### src/rtl/rvga_types.sv
// Shared types for the RVGA memory subsystem: arbiter FSM states, grant side and
// the default error-read pattern.
package rvga_types;

  typedef enum logic [1:0] {
    IDLE    = 2'd0,
    GNT_I   = 2'd1,
    GNT_D   = 2'd2,
    RELEASE = 2'd3
  } arb_state_t;

  typedef enum logic {
    SIDE_I = 1'b0,
    SIDE_D = 1'b1
  } side_t;

  localparam logic [31:0] ERR_DATA_DEFAULT = 32'hDEADBEEF;

endpackage

### src/rtl/ddr_watchdog.sv
// Grant wait counter: cleared while no access is in flight, counts stalled grant
// cycles and flags the final allowed cycle.
module ddr_watchdog #(
  parameter int unsigned TIMEOUT_CYCLES = 1023
) (
  input  logic clk,
  input  logic rst_n,
  input  logic clear,
  input  logic enable,
  output logic expired
);

  localparam int unsigned CW = $clog2(TIMEOUT_CYCLES + 1);
  localparam logic [CW-1:0] LIMIT = CW'(TIMEOUT_CYCLES - 1);

  logic [CW-1:0] count_q, count_d;

  always_comb begin
    count_d = count_q;
    if (clear) begin
      count_d = '0;
    end else if (enable) begin
      count_d = count_q + 1'b1;
    end
  end

  always_ff @(posedge clk or negedge rst_n) begin
    if (!rst_n) begin
      count_q <= '0;
    end else begin
      count_q <= count_d;
    end
  end

  // Expiry is suppressed whenever the memory answers, so a real response wins.
  assign expired = enable && (count_q == LIMIT);

endmodule

### src/rtl/ddr_arbiter.sv
// Two-master (instruction/data) arbiter onto a single DDR request port with
// round-robin tie-break, a one-cycle release gap and a response watchdog.
module ddr_arbiter
  import rvga_types::*;
#(
  parameter int unsigned TIMEOUT_CYCLES = 1023,
  parameter logic [31:0] ERR_DATA       = ERR_DATA_DEFAULT
) (
  input  logic        clk,
  input  logic        rst_n,
  input  logic [31:0] iddr_addr,
  input  logic [31:0] iddr_wdata,
  input  logic        iddr_read,
  input  logic        iddr_write,
  output logic [31:0] iddr_rdata,
  output logic        iddr_resp,
  input  logic [31:0] dddr_addr,
  input  logic [31:0] dddr_wdata,
  input  logic        dddr_read,
  input  logic        dddr_write,
  output logic [31:0] dddr_rdata,
  output logic        dddr_resp,
  output logic [31:0] ddr_addr,
  output logic [31:0] ddr_wdata,
  output logic        ddr_read,
  output logic        ddr_write,
  input  logic [31:0] ddr_rdata,
  input  logic        ddr_resp,
  output logic        timeout_err
);

  arb_state_t state_q, state_d;
  side_t      last_q, last_d;
  logic       i_req, d_req, granted, expired;

  assign i_req   = iddr_read | iddr_write;
  assign d_req   = dddr_read | dddr_write;
  assign granted = (state_q == GNT_I) || (state_q == GNT_D);

  ddr_watchdog #(
    .TIMEOUT_CYCLES(TIMEOUT_CYCLES)
  ) u_watchdog (
    .clk    (clk),
    .rst_n  (rst_n),
    .clear  (!granted),
    .enable (granted && !ddr_resp),
    .expired(expired)
  );

  always_comb begin
    state_d     = state_q;
    last_d      = last_q;
    ddr_addr    = '0;
    ddr_wdata   = '0;
    ddr_read    = 1'b0;
    ddr_write   = 1'b0;
    iddr_resp   = 1'b0;
    dddr_resp   = 1'b0;
    iddr_rdata  = ddr_rdata;
    dddr_rdata  = ddr_rdata;
    timeout_err = 1'b0;
    unique case (state_q)
      IDLE: begin
        if (i_req && (!d_req || last_q == SIDE_D)) begin
          state_d = GNT_I;
          last_d  = SIDE_I;
        end else if (d_req) begin
          state_d = GNT_D;
          last_d  = SIDE_D;
        end
      end
      GNT_I: begin
        ddr_addr  = iddr_addr;
        ddr_wdata = iddr_wdata;
        ddr_read  = iddr_read;
        ddr_write = iddr_write;
        if (!i_req) begin
          state_d = RELEASE;
        end else if (ddr_resp) begin
          iddr_resp = 1'b1;
          state_d   = RELEASE;
        end else if (expired) begin
          iddr_resp   = 1'b1;
          iddr_rdata  = ERR_DATA;
          timeout_err = 1'b1;
          state_d     = RELEASE;
        end
      end
      GNT_D: begin
        ddr_addr  = dddr_addr;
        ddr_wdata = dddr_wdata;
        ddr_read  = dddr_read;
        ddr_write = dddr_write;
        if (!d_req) begin
          state_d = RELEASE;
        end else if (ddr_resp) begin
          dddr_resp = 1'b1;
          state_d   = RELEASE;
        end else if (expired) begin
          dddr_resp   = 1'b1;
          dddr_rdata  = ERR_DATA;
          timeout_err = 1'b1;
          state_d     = RELEASE;
        end
      end
      RELEASE: state_d = IDLE;
      default: state_d = IDLE;
    endcase
  end

  // last_q resets to D so the first tie after reset goes to the instruction side.
  always_ff @(posedge clk or negedge rst_n) begin
    if (!rst_n) begin
      state_q <= IDLE;
      last_q  <= SIDE_D;
    end else begin
      state_q <= state_d;
      last_q  <= last_d;
    end
  end

endmodule

### config.mk
export PLATFORM = ihp-sg13g2
export DESIGN_NAME = ddr_arbiter
export DESIGN_NICKNAME = d
export VERILOG_FILES = /design/src/rtl/rvga_types.sv /design/src/rtl/ddr_watchdog.sv /design/src/rtl/ddr_arbiter.sv
export SDC_FILE = /design/constraint.sdc
export NUM_CORES = 1
export LEC_CHECK = 0
export ABC_AREA = 0
export ABC_CLOCK_PERIOD_IN_PS = 1150
export BUFFER_PORTS_ARGS = -buffer_cell sg13g2_buf_1
export CAP_MARGIN = 10
export CORE_ASPECT_RATIO = 0.7
export CORE_MARGIN = 20
export CORE_UTILIZATION = 30
export DETAILED_ROUTE_END_ITERATION = 8
export MAX_ROUTING_LAYER = Metal4
export PLACE_DENSITY = 0.8
export SYNTH_ARGS = -nofsm -noshare
export SYNTH_HDL_FRONTEND = slang
export SYNTH_SLANG_ARGS = --single-unit
### constraint.sdc
create_clock -name clk -period 1.15 [get_ports clk]
set_input_delay 0.115 -clock clk [delete_from_list [all_inputs] [get_ports clk]]
set_output_delay 0.115 -clock clk [all_outputs]
set_load 0.03 [all_outputs]
# Word-level counts from Yosys, hierarchy flattened
# Index checks and enable logic that the tools add are counted.
dict set report totals {
  ram_bits 0
  inputBits 167
  latchBits 0
  mem_bits_ro 0
  n_memories 0
  register_bits 13
}
dict set report classes {
  shift 0
  n_div 0
  addsub 1
  reduce_logical 10
  muxes 31
  n_bitwise 2
  mul 0
  eq_ne 6
  magnitude_cmp 0
}
# op n
set op_table {}
lappend op_table {{32-bit two-way mux} 6}
lappend op_table {{32-bit case mux with 2 select lines} 2}
lappend op_table {{10-bit two-way mux} 2}
lappend op_table {{2-bit two-way mux} 6}
lappend op_table {{1-bit two-way mux} 11}
lappend op_table {{10-bit by 1-bit adder with 10-bit output, second input constant} 1}
lappend op_table {{10-bit == test, second input constant} 1}
lappend op_table {{2-bit case mux with 4 select lines} 1}
lappend op_table {{1-bit case mux with 2 select lines} 3}
lappend op_table {{2-bit == test, second input constant} 2}
lappend op_table {{1-bit logical AND} 3}
lappend op_table {{3-bit inequality test, second input constant} 1}
lappend op_table {{2-bit by 1-bit == test with 1-bit output, second input constant} 1}
lappend op_table {{1-bit zero test} 2}
lappend op_table {{2-bit zero test} 1}
lappend op_table {{1-bit logical OR} 2}
lappend op_table {{2-bit by 1-bit inequality test with 1-bit output, second input constant} 1}
lappend op_table {{1-bit OR} 2}
lappend op_table {{2-bit AND reduction} 1}
lappend op_table {{2-bit nonzero test} 1}

# Logic depth before layout (Yosys ltp)
# Gate-level depths: netlist (run 1).
dict set report depth {
  word_depth 8
  mapped_depth 7
}

# By module
# From an unflattened synthesis (run 1), not the netlist that was laid out.
dict set report hier_totals {
  hier_cells 300
  hier_area_um2 3181.7
}
# mod cells_per_inst n_inst area_each_um2
set by_module_without_submodules {}
lappend by_module_without_submodules {ddr_arbiter 248 1 2265.4}
lappend by_module_without_submodules {ddr_watchdog 52 1 916.3}

# Worst setup path before layout (run 1)
# No wires, ideal clock.
dict set report synth_path {
  path_type {register -> output}
  startpoint {register state_q[1]}
  endpoint {output port timeout_err}
  path_buffers 2
  t_arrival_ps 1067
  path_stages_with_launch 7
  required_time_ps 1035
  setup_slack_ps -32
  cell_sequence {dfrbpq_1 buf_4 xor2_1 nand4_1 nor4_2 buf_2 a21o_1}
}
dict set report synth_via {
  elab_chain_len 8
  word_cells_on_any_way 10
}
# element line
set synth_rtl {}
lappend synth_rtl {{start, declared} ddr_arbiter.sv:32} ;# arb_state_t state_q, state_d;
lappend synth_rtl {{start signal, assigned} ddr_arbiter.sv:117} ;# state_q <= state_d;
lappend synth_rtl {{2-bit by 1-bit == test with 1-bit output / 2-bit == test (equally long branches)} {ddr_arbiter.sv:38, ddr_arbiter.sv:62}}
lappend synth_rtl {{1-bit logical OR} ddr_arbiter.sv:38} ;# assign granted = (state_q == GNT_I) || (state_q == GNT_D);
lappend synth_rtl {{1-bit logical AND} ddr_arbiter.sv:46} ;# .enable (granted && !ddr_resp),
lappend synth_rtl {{1-bit logical AND} ddr_watchdog.sv:36} ;# assign expired = enable && (count_q == LIMIT);
lappend synth_rtl {{1-bit two-way mux} {ddr_arbiter.sv:82, ddr_arbiter.sv:99}}
lappend synth_rtl {{1-bit two-way mux} ddr_arbiter.sv:96} ;# end else if (ddr_resp) begin
lappend synth_rtl {{1-bit two-way mux (on tied branches)} {ddr_arbiter.sv:94, ddr_arbiter.sv:77}}
lappend synth_rtl {{1-bit case mux with 2 select lines (*)} ddr_arbiter.sv:62} ;# unique case (state_q)
lappend synth_rtl {{end, declared} ddr_arbiter.sv:29} ;# output logic timeout_err
# Mark *: on every way between the ends. The rest lies on a longest branch, timed or not.

# Final worst setup path (run 1)
dict set report layout_path {
  startpoint {register u_watchdog.count_q[1]}
  endpoint {output port dddr_rdata[12]}
}
dict set report layout_via {
  elab_chain_len 6
}
# element line
set layout_rtl {}
lappend layout_rtl {{start, declared} ddr_watchdog.sv:16} ;# logic [CW-1:0] count_q, count_d;
lappend layout_rtl {{start signal, assigned} ddr_watchdog.sv:31} ;# count_q <= count_d;
lappend layout_rtl {{10-bit == test} ddr_watchdog.sv:36}
lappend layout_rtl {{1-bit logical AND} ddr_watchdog.sv:36}
lappend layout_rtl {{32-bit two-way mux} ddr_arbiter.sv:99} ;# end else if (expired) begin
lappend layout_rtl {{32-bit two-way mux} ddr_arbiter.sv:96}
lappend layout_rtl {{32-bit two-way mux} ddr_arbiter.sv:94} ;# if (!d_req) begin
lappend layout_rtl {{32-bit two-way mux} ddr_arbiter.sv:62}
lappend layout_rtl {{end, declared} ddr_arbiter.sv:21} ;# output logic [31:0] dddr_rdata,
# Every way passes these cells.

==> results of run 1 <==
==> worst max path at each step <==
stage                                 to  cells past startpoint
after floorplan           dddr_rdata[30]                      5
after global placement    dddr_rdata[19]                      7
after detailed placement  dddr_rdata[19]                      7
after CTS                 dddr_rdata[19]                      7
after global routing      dddr_rdata[12]                      7
final                     dddr_rdata[12]                      7
==> metrics by stage <==
| step | power [mW] | utilization | worst slack [ns] | std cells | TNS (ns) |
|---|---|---|---|---|---|
| 4_1_cts | 7.61 | 0.851 | -0.252 | 664 | -18.77 |
| 3_3_place_gp | 4.51 | 0.578 | -0.0761 | 646 | -3.18 |
| 3_5_place_dp | 4.59 | 0.578 | -0.157 | 647 | -7.67 |
| 2_1_floorplan | 3.15 | - | 0.000450 | 304 | 0 |
| 5_1_grt | 9.23 | 0.919 | -0.639 | 670 | -50.48 |
| 6_report | 8.99 | 0.919 | -0.574 | 670 | -43.37 |
==> state kept, by name, indices dropped and copies added, names as in the netlist <==
register,count
last_q,1
u_watchdog.count_q,10
state_q,2
==> Yosys cell counts, drive strengths merged (3+ instances only) <==
cell     n
xnor2    7
nor2    17
and2    10
nor3     7
or2     26
buf     24
nand2    5
dfrbpq  13
nor2b   14
xor2     3
inv     70
a22oi   66
nand2b  25
nor4     4
==> power breakdown <==
| group | internal (mW) | switching, mW |
|---|---|---|
| clock | 0.0995 | 0.121 |
| sequential | 0.731 | 0.0580 |
| combinational | 4.37 | 3.61 |
| total | 5.20 | 3.79 |
==> per-layer routing <==
layer   global-route usage  share of wire
Metal5                   -              0
Metal4              0.0203           0.16
Metal2               0.413           0.46
Metal3               0.193           0.38
==> cell type report <==
type                            instances  area share
Clock inverter                          1    0.000582
Timing Repair Buffer                  386       0.652
Multi-Input combinational cell        197       0.231
Clock buffer                            3     0.00466
Inverter                               70      0.0441
Sequential cell                        13      0.0685
==> logic make-up (layout without fill, tap and decap cells) <==
family,after synthesis,count (layout)
buffers and inverters,94,460
XOR/XNOR,10,10
flip-flops,13,13
AND/OR/NAND/NOR,114,114
AO/OA/AOI/OAI,73,73
==> critical path, delay by kind of cell, from the launching register on <==
family	cells	cell delay, ns
flip-flops	1	0.21
AND/OR/NAND/NOR	4	0.82
buffers and inverters	3	0.37
==> repair_timing <==
action,4_1_cts,5_1_grt
gates resized for setup,446,88
setup endpoints to repair,133,143
setup buffers,14,8
pin swaps,32,32
==> summary.md, run 1 <==
| Metric | Value |
|---|---|
| Clk sinks | 13 |
| P_leak | 235 nW |
| R2R setup slack | -0.22 ns |
| Synth warn | 1 |
| Most frequent cells in the layout | buf_1 (197), buf_8 (149), a22oi_1 (66) |
| Critical R2R Launch | state_q[1] |
| Root Driver | buf_4 |
| Final Net Count | 838 |
| Xor and xnor fraction of the mapped netlist area | 0.0458 |
| Total GRT Usage | 0.207 |
| Metal2 wire length | 13400 um |
| Most common cell after layout, fill and taps aside | buf_1 |
| Worst hold path class | in2async |
| Num rows | 22 |
| Post-route ant nets | 0 |
| Primary FF master, synth | dfrbpq_1 |
| Setup crit start kind | register |
| Syn Inst Count | 304 |
| WP data required | 1.03 ns |
| Max Buffers Root-to-Sink | 2 |
| Library cells used by synthesis | 25 |
| FF-to-FF End | state_q[1] |
| Number of remaining DRC errors | 0 |
| DP HPWL | around 15000 um |
| Failing checks | negative setup slack |
| Grt total ovfl | 0 |
| Crit-path cells | nor2b_1, nand4_1, nor4_2, buf_2, buf_8, or2_2, buf_8 |
| Largest net degree at the start of global routing | 9 |
| Final WL | 28800 um |
| Crit path DAT | 1.61 ns |
| Tap cells | 0 |
| Slowest CP cell | nand4_1 |
| Core area | 10200 um^2 |
| Design area | roughly 9300 um^2 |
| CTS Buf Count | 3 |
| Drt pass-1 iters | 5 |
| Synthesized area | ~3200 um^2 |
| Skew-Pair Late Insertion Delay | between 0.15 and 0.2 ns |
| Fillers | approximately 190 |
| Initial DRC Count | approximately 540 |
| VDD IR max | 35.3 mV |
| Max-fanout violation count | 0 |
| Dominant cell type by area after synthesis | a22oi_1 |
| WHS | 0.241 ns |
| Area contributors post-synth | a22oi_1 (23%), dfrbpq_1 (20%), inv_1 (12%) |
| Area of the multi-input gates | about 2200 um^2 |
| Die width | 163 um |
| Max Clk Rate | 580 MHz |
| IO Pins | 300 |
| Metal3 wire length | ~11000 um |
| Port bufs | 299 |
| Slew @ Worst Pin | 0.260 ns |
| Tcrit/Tclk final | 1.50 |
| Routed wire length per instance | 43.1 um |
| Critical path class | reg2out |
| Routability congestion estimate | 0.809 |
| Metal4 routed WL | 4540 um |
| Critical Path Fanout Max | 8 |
| RSZ-0062 raised after global routing | true |
| Initial antenna violation count | 0 |
| CTS Hold Bufs | 0 |
| Vias post-DR | 4490 |
| Clk slew on worst S/H paths | 0.06 ns |
| Worst slew margin | 0.896 |
| Fin Clk Skew | 0.00967 ns |
| Reg area | 640 um^2 |
| Average size of a mapped cell | 10.4 um^2 |
| CTS tree | built |
| Simple-Gate Fraction of Synth Area | 0.323 |
| Worst Setup SP | u_watchdog.count_q[1] |
| Synthesized Nets | 471 |
| Most used cell, CP | buf_8 |
| Placement Cell Area | around 5900 um^2 |
| R2R depth | 7 |
| Multiplexer area fraction after synthesis | 0 |
| Seq/Total Area, Yosys | 0.201 |
| Final WS setup | -0.574 ns |
| # Max-Cap Violations | 0 |
| Final Slew Violations | 0 |
| CP Capture Type | output port |
| Number of synthesized register bits | 13 |
| Main combinational cell family by area after synthesis | simple AND/OR/NAND/NOR gates |
| Die Y | roughly 130 um |
| Critical path's largest stage delay | 0.28 ns |
| Vias/cell | approximately 6.7 |
| Total power per unit cell area | a little under 1000 nW/um^2 |
| Starting density of the core | 0.312 |
| # diodes | 0 |
| Final setup vio count | 144 |
| Fin. Hold Viols | 0 |
| Number of global-route vias before repair | 3648 |
| Syn-to-layout area delta | 194% |
| Synth top area share | 0.226 |
| H-tree Lvls | 1 |
| Run status | finished with violations |
| Min Tclk post-route | 1.72 ns |
| Global-route wire length before repair | 32800 um |
| Die ar. | between 20000 and 25000 um^2 |
| Proportion of layout cells with a drive suffix above 1 | 0.397 |
| Compound-Gate Fraction of Synth Area | 0.251 |
Power figures use the tool's default switching activity.
==> run 2: changes to the inputs <==
- SETUP_SLACK_MARGIN: not set -> 0.02
- SKIP_LAST_GASP: not set -> 1
==> summary.md, run 2 (synthesized netlist as in run 1, its figures left out) <==
| Metric | Value |
|---|---|
| Metal3 wire length | approximately 10000 um |
| CP Capture Type | output port |
| Number of remaining DRC errors | 0 |
| Worst slew margin | 0.932 |
| Crit-path cells | xor2_1, and4_1, nand3_1, buf_4, buf_8, buf_16, nand2b_1, buf_8 |
| Total GRT Usage | 0.183 |
| Routed wire length per instance | 37.7 um |
| Vias/cell | 6.14 |
| IO Pins | 300 |
| Fin. Hold Viols | 0 |
| Slew @ Worst Pin | 0.172 ns |
| Number of global-route vias before repair | 3502 |
| Metal2 wire length | 12600 um |
| # Max-Cap Violations | 0 |
| Run status | finished with violations |
| DP Cell Count | ~650 |
| Slowest CP cell | dfrbpq_1 |
| Port bufs | about 300 |
| Proportion of layout cells with a drive suffix above 1 | 0.373 |
| Vias post-DR | 4148 |
| TNS Setup | -25.43 ns |
| Max-fanout violation count | 0 |
| Min Tclk post-route | 1.45 ns |
| Clk sinks | 13 |
| Largest net degree at the start of global routing | 9 |
| Clk slew on worst S/H paths | 0.05 ns |
| R2R setup slack | -0.01 ns |
| WHS | ~0.23 ns |
| Final WL | ~26000 um |
| Starting density of the core | 0.312 |
| Critical R2R Launch | state_q[1] |
| Core area | 10200 um^2 |
| Initial antenna violation count | 0 |
| Max reg flops | 10 |
| Crit path DAT | 1.33 ns |
| CP top delay family | simple AND/OR/NAND/NOR gates |
| Max Clk Rate | 691 MHz |
| Routability congestion estimate | roughly 0.82 |
| Placement Cell Area | 5950 um^2 |
| CP bufs+invs | 4 |
| CTS tree | built |
| Fillers | 254 |
| Syn-to-layout area delta | 181% |
| Most used cell, CP | buf_8 |
| Top routing layer in use | Metal4 |
| Num rows | 22 |
| Critical Path Fanout Max | 7 |
| CTS Hold Bufs | 0 |
| Die width | 163 um |
| Initial DRC Count | around 500 |
| Most common cell after layout, fill and taps aside | buf_1 |
| Metal4 routed WL | 2960 um |
| Die ar. | 20500 um^2 |
| Top Registers | u_watchdog.count_q x10, state_q x2, last_q x1 |
| Die Y | 126 um |
| Post-route ant nets | 0 |
| RSZ-0062 raised after global routing | true |
| VDD IR max | 16.4 mV |
| Final Slew Violations | 0 |
| Failing checks | negative setup slack |
| Max Buffers Root-to-Sink | 2 |
| Skew-Pair Late Insertion Delay | 0.17 ns |
| Reg with most FFs | u_watchdog.count_q |
| Critical path class | reg2out |
| Drt pass-1 iters | 5 |
| # diodes | 0 |
| CTS Buf Count | 3 |
| Setup crit start kind | register |
| Worst hold path class | in2async |
| Critical path's largest stage delay | 0.21 ns |
| Post-Layout Cell Count | 676 |
| Grt total ovfl | 0 |
| Tcrit/Tclk final | 1.26 |
| P_leak | 239 nW |
| Final WS setup | -0.298 ns |
| H-tree Lvls | 1 |
| FF-to-FF End | u_watchdog.count_q[0] |
| R2R depth | 10 |
| Final Net Count | 844 |
| Global-route wire length before repair | 29700 um |
| Fin Clk Skew | ~0.0017 ns |
| DP HPWL | 15600 um |
| Design area | 8920 um^2 |
| WP data required | a little over 1 ns |
| Final setup vio count | 134 |
| Root Driver | buf_4 |
| Tap cells | 0 |
| Most frequent cells in the layout | buf_1 (200), buf_8 (129), a22oi_1 (66) |
| Total power per unit cell area | a little under 1000 nW/um^2 |
## run 2: cell types whose count changed in the layout (fill, tap and decap cells not counted), moves of 4 or more
| cell | change |
|---|---|
| nand2b_1 | +10 |
| buf_8 | -20 |
| nor2b_2 | -6 |
| nand2b_2 | -10 |
| buf_4 | +6 |
| buf_16 | -4 |
| buf_2 | +21 |
| nor2b_1 | +6 |
## run 2: how the worst max path moves through the flow
stage / start / endpoint / cells past startpoint
2_1_floorplan: state_q[1] / dddr_rdata[30] / 6
3_3_place_gp: state_q[1] / dddr_rdata[30] / 7
3_5_place_dp: u_watchdog.count_q[1] / dddr_rdata[28] / 7
4_1_cts: u_watchdog.count_q[2] / dddr_rdata[1] / 7
5_1_grt: u_watchdog.count_q[7] / iddr_rdata[16] / 9
6_report: state_q[1] / iddr_rdata[16] / 8
## run 2: repair_timing
item | 4_1_cts | 5_1_grt
pin swaps | 52 | 32
gates cloned | 0 | 0
setup buffers | 17 | 14
gates resized for setup | 363 | 103
setup endpoints to repair | 136 | 138
## run 2: cell type report
type | instances | area (um^2) | share of cell area
inverter | 70 | 412 | 0.0462
clock buffer | 3 | 43.5 | 0.00488
timing repair buffer | 392 | 5740 | 0.644
sequential | 13 | 639 | 0.0716
clock inverter | 1 | 5.44 | 0.000610
multi-input combinational | 197 | 2080 | 0.233
## run 2: per-stage QoR
step,power [mW],worst slack [ns],utilization
global placement,4.67,-0.0516,0.584
floorplan,3.15,0.00553,-
finish,8.68,-0.298,0.876
CTS,7.54,-0.196,0.795
detailed placement,4.74,-0.119,0.584
global route,8.93,-0.356,0.876
## run 2: power breakdown
part	switching, mW	total (mW)	internal, mW
clock network	0.0910	0.190	0.0987
logic	3.43	7.72	4.30
registers	0.0370	0.765	0.729
## run 2: layer usage
metal | GRT usage | up-vias
Metal1 | - | 1755
Metal2 | 0.353 | 1976
Metal3 | 0.183 | 417
Metal4 | 0.0146 | 0
Metal5 | - | -
==> run 3: changes to the inputs <==
- CTS_BUF_LIST: not set -> sg13g2_buf_16
==> summary.md, run 3 (synthesized netlist as in run 1, its figures left out) <==
| Metric | Value |
|---|---|
| Run status | finished with violations |
| Failing checks | negative setup slack |
| Fillers | roughly 260 |
| Starting density of the core | 0.312 |
| Die ar. | between 20000 and 25000 um^2 |
| DP HPWL | 15600 um |
| Fin. Hold Viols | 0 |
| Largest net degree at the start of global routing | 9 |
| Final setup vio count | 119 |
| H-tree Lvls | 1 |
| Grt total ovfl | 0 |
| Syn-to-layout area delta | 177% |
| Routability congestion estimate | 0.822 |
| Slowest CP cell | dfrbpq_2 |
| Fin Clk Skew | 0.00224 ns |
| Number of remaining DRC errors | 0 |
| CTS tree | built |
| Number of global-route vias before repair | 3555 |
| Metal3 Resource Use GR | 0.186 |
| RSZ-0062 raised after global routing | true |
| Crit. path cell count | 8 |
| Max reg flops | 10 |
| DP Cell Count | 645 |
| Metal4 Usage GRT | 0.0205 |
| Reg area | 640 um^2 |
| Top Registers | u_watchdog.count_q x10, state_q x2, last_q x1 |
| Reg power frac | 0.094 |
| # diodes | 0 |
| Min Tclk post-route | 1.36 ns |
| VDD IR max | approximately 21 mV |
| TNS Setup | -14.10 ns |
| Worst slew margin | 0.913 |
| Metal2 GRT Util | 0.351 |
| Crit path DAT | 1.25 ns |
| Routed wire length per instance | 36.9 um |
| Global-route wire length before repair | 30000 um |
| Clk slew on worst S/H paths | ~0.020 ns |
| # Max-Cap Violations | 0 |
| Initial DRC Count | 338 |
| R2R depth | 9 |
| Crit-path cells | buf_4, nand2b_1, nor3_2, nand3_1, buf_4, buf_8, nand2b_1, buf_8 |
| Total power per unit cell area | 934 nW/um^2 |
| Switching power | 3.42 mW |
| Post-Layout Cell Count | 667 |
| CP bufs+invs | 4 |
| WP data required | 1.03 ns |
| Comb power frac | 0.843 |
| Vias post-DR | 4010 |
| Critical path's largest stage delay | 0.19 ns |
| Die Y | around 130 um |
| CP top delay family | simple AND/OR/NAND/NOR gates |
| Max Buffers Root-to-Sink | 2 |
| Critical Path Fanout Max | 7 |
| Total Power | between 8 and 9 mW |
| Clk pwr share | 0.062 |
| Tcrit/Tclk final | 1.18 |
| WHS | 0.284 ns |
| Final Net Count | roughly 840 |
| Vias/cell | roughly 6.0 |
| Sw frac | 0.415 |
| IO Pins | 300 |
| Initial antenna violation count | 0 |
| Port bufs | 299 |
| Internal power | 4.81 mW |
| Total GRT Usage | 0.186 |
| Worst hold path class | in2async |
| Final WL | 24600 um |
| Post-route ant nets | 0 |
| Proportion of layout cells with a drive suffix above 1 | 0.355 |
| Critical path class | reg2out |
| Max Clk Rate | 735 MHz |
| Slew @ Worst Pin | ~0.22 ns |
| CP Capture Type | output port |
| Most common cell after layout, fill and taps aside | buf_1 |
| P_leak | 245 nW |
| Root Driver | buf_16 |
| Die width | 163 um |
| CTS Buf Count | 3 |
| Placement Cell Area | 5950 um^2 |
| Num rows | 22 |
| Core area | between 10000 and 15000 um^2 |
| GR peak layer | Metal2 |
| Design area | 8800 um^2 |
| Final WS setup | -0.211 ns |
| Most frequent cells in the layout | buf_1 (202), buf_8 (126), a22oi_1 (66) |
| Skew-Pair Late Insertion Delay | roughly 0.12 ns |
| Reg with most FFs | u_watchdog.count_q |
| Max-fanout violation count | 0 |
| Area of the multi-input gates | about 2100 um^2 |
| Drt pass-1 iters | 5 |
| Tap cells | 0 |
| Clk sinks | 13 |
| Setup crit start kind | register |
| Final Slew Violations | 0 |
==> run 3: changes by cell type in the layout (fill, tap and decap cells not counted), moves of 5 or more <==
cell and delta:
inv_1 +10, nor2b_1 -5, buf_2 -6, inv_2 -10, nor2b_2 +5
==> run 3: layout make-up <==
type,instances,share of cell area
clock buffer,3,0.0155
clock inverter,1,0.000618
inverter,70,0.0447
multi-input combinational,197,0.237
sequential,13,0.0728
timing repair buffer,383,0.629
==> run 3: power by group through the flow <==
| stage | sequential (mW) | clock [mW] | combinational, mW |
|---|---|---|---|
| 3_5_place_dp | 0.766 | 0 | 3.98 |
| 5_1_grt | 0.779 | 0.533 | 7.17 |
| 6_report | 0.776 | 0.512 | 6.94 |
| 3_3_place_gp | 0.763 | 0 | 3.91 |
| 4_1_cts | 0.765 | 0.519 | 6.33 |
| 2_1_floorplan | 0.780 | 0 | 2.37 |
==> run 3: routing by layer <==
layer / share of wire / vias up / wire [um]
Metal3: 0.40 / 357 / 9800
Metal4: 0.12 / 0 / 2840
Metal2: 0.49 / 1920 / 12000
Metal1: - / 1733 / -
Metal5: 0 / - / 0
==> run 3: metrics by stage <==
| step | worst slack, ns | utilization |
|---|---|---|
| 6_report | -0.211 | 0.865 |
| 5_1_grt | -0.266 | 0.865 |
| 4_1_cts | -0.139 | 0.788 |
| 3_5_place_dp | -0.119 | 0.584 |
| 3_3_place_gp | -0.0516 | 0.584 |
| 2_1_floorplan | 0.00553 | - |
==> run 3: worst reg2reg max path: stages (launching register included) <==
cell and delay (ns):
dfrbpq_2 0.19, buf_2 0.10, nor2b_2 0.12, buf_2 0.11, buf_1 0.07, buf_2 0.07
buf_8 0.08, nor2_2 0.06, buf_1 0.07, nor3_1 0.09
==> run 3: repair_timing <==
item | 4_1_cts | 5_1_grt
pin swaps | 40 | 13
resized for setup | 340 | 106
endpoints found under the setup margin | 136 | 137
setup buffers | 14 | 5
hold buffers | 0 | 0
==> run 3: worst paths after layout <==
check	startpoint	endpoint	slack (ns)
max reg2reg	state_q[1]	u_watchdog.count_q[0]	0.05
max in group asynchronous	rst_n	u_watchdog.count_q[5]	0.65
min	rst_n	u_watchdog.count_q[2]	0.28
max	state_q[0]	iddr_rdata[25]	-0.21
min in group clk	ddr_resp	u_watchdog.count_q[0]	0.32
min reg2reg	u_watchdog.count_q[9]	u_watchdog.count_q[9]	0.36
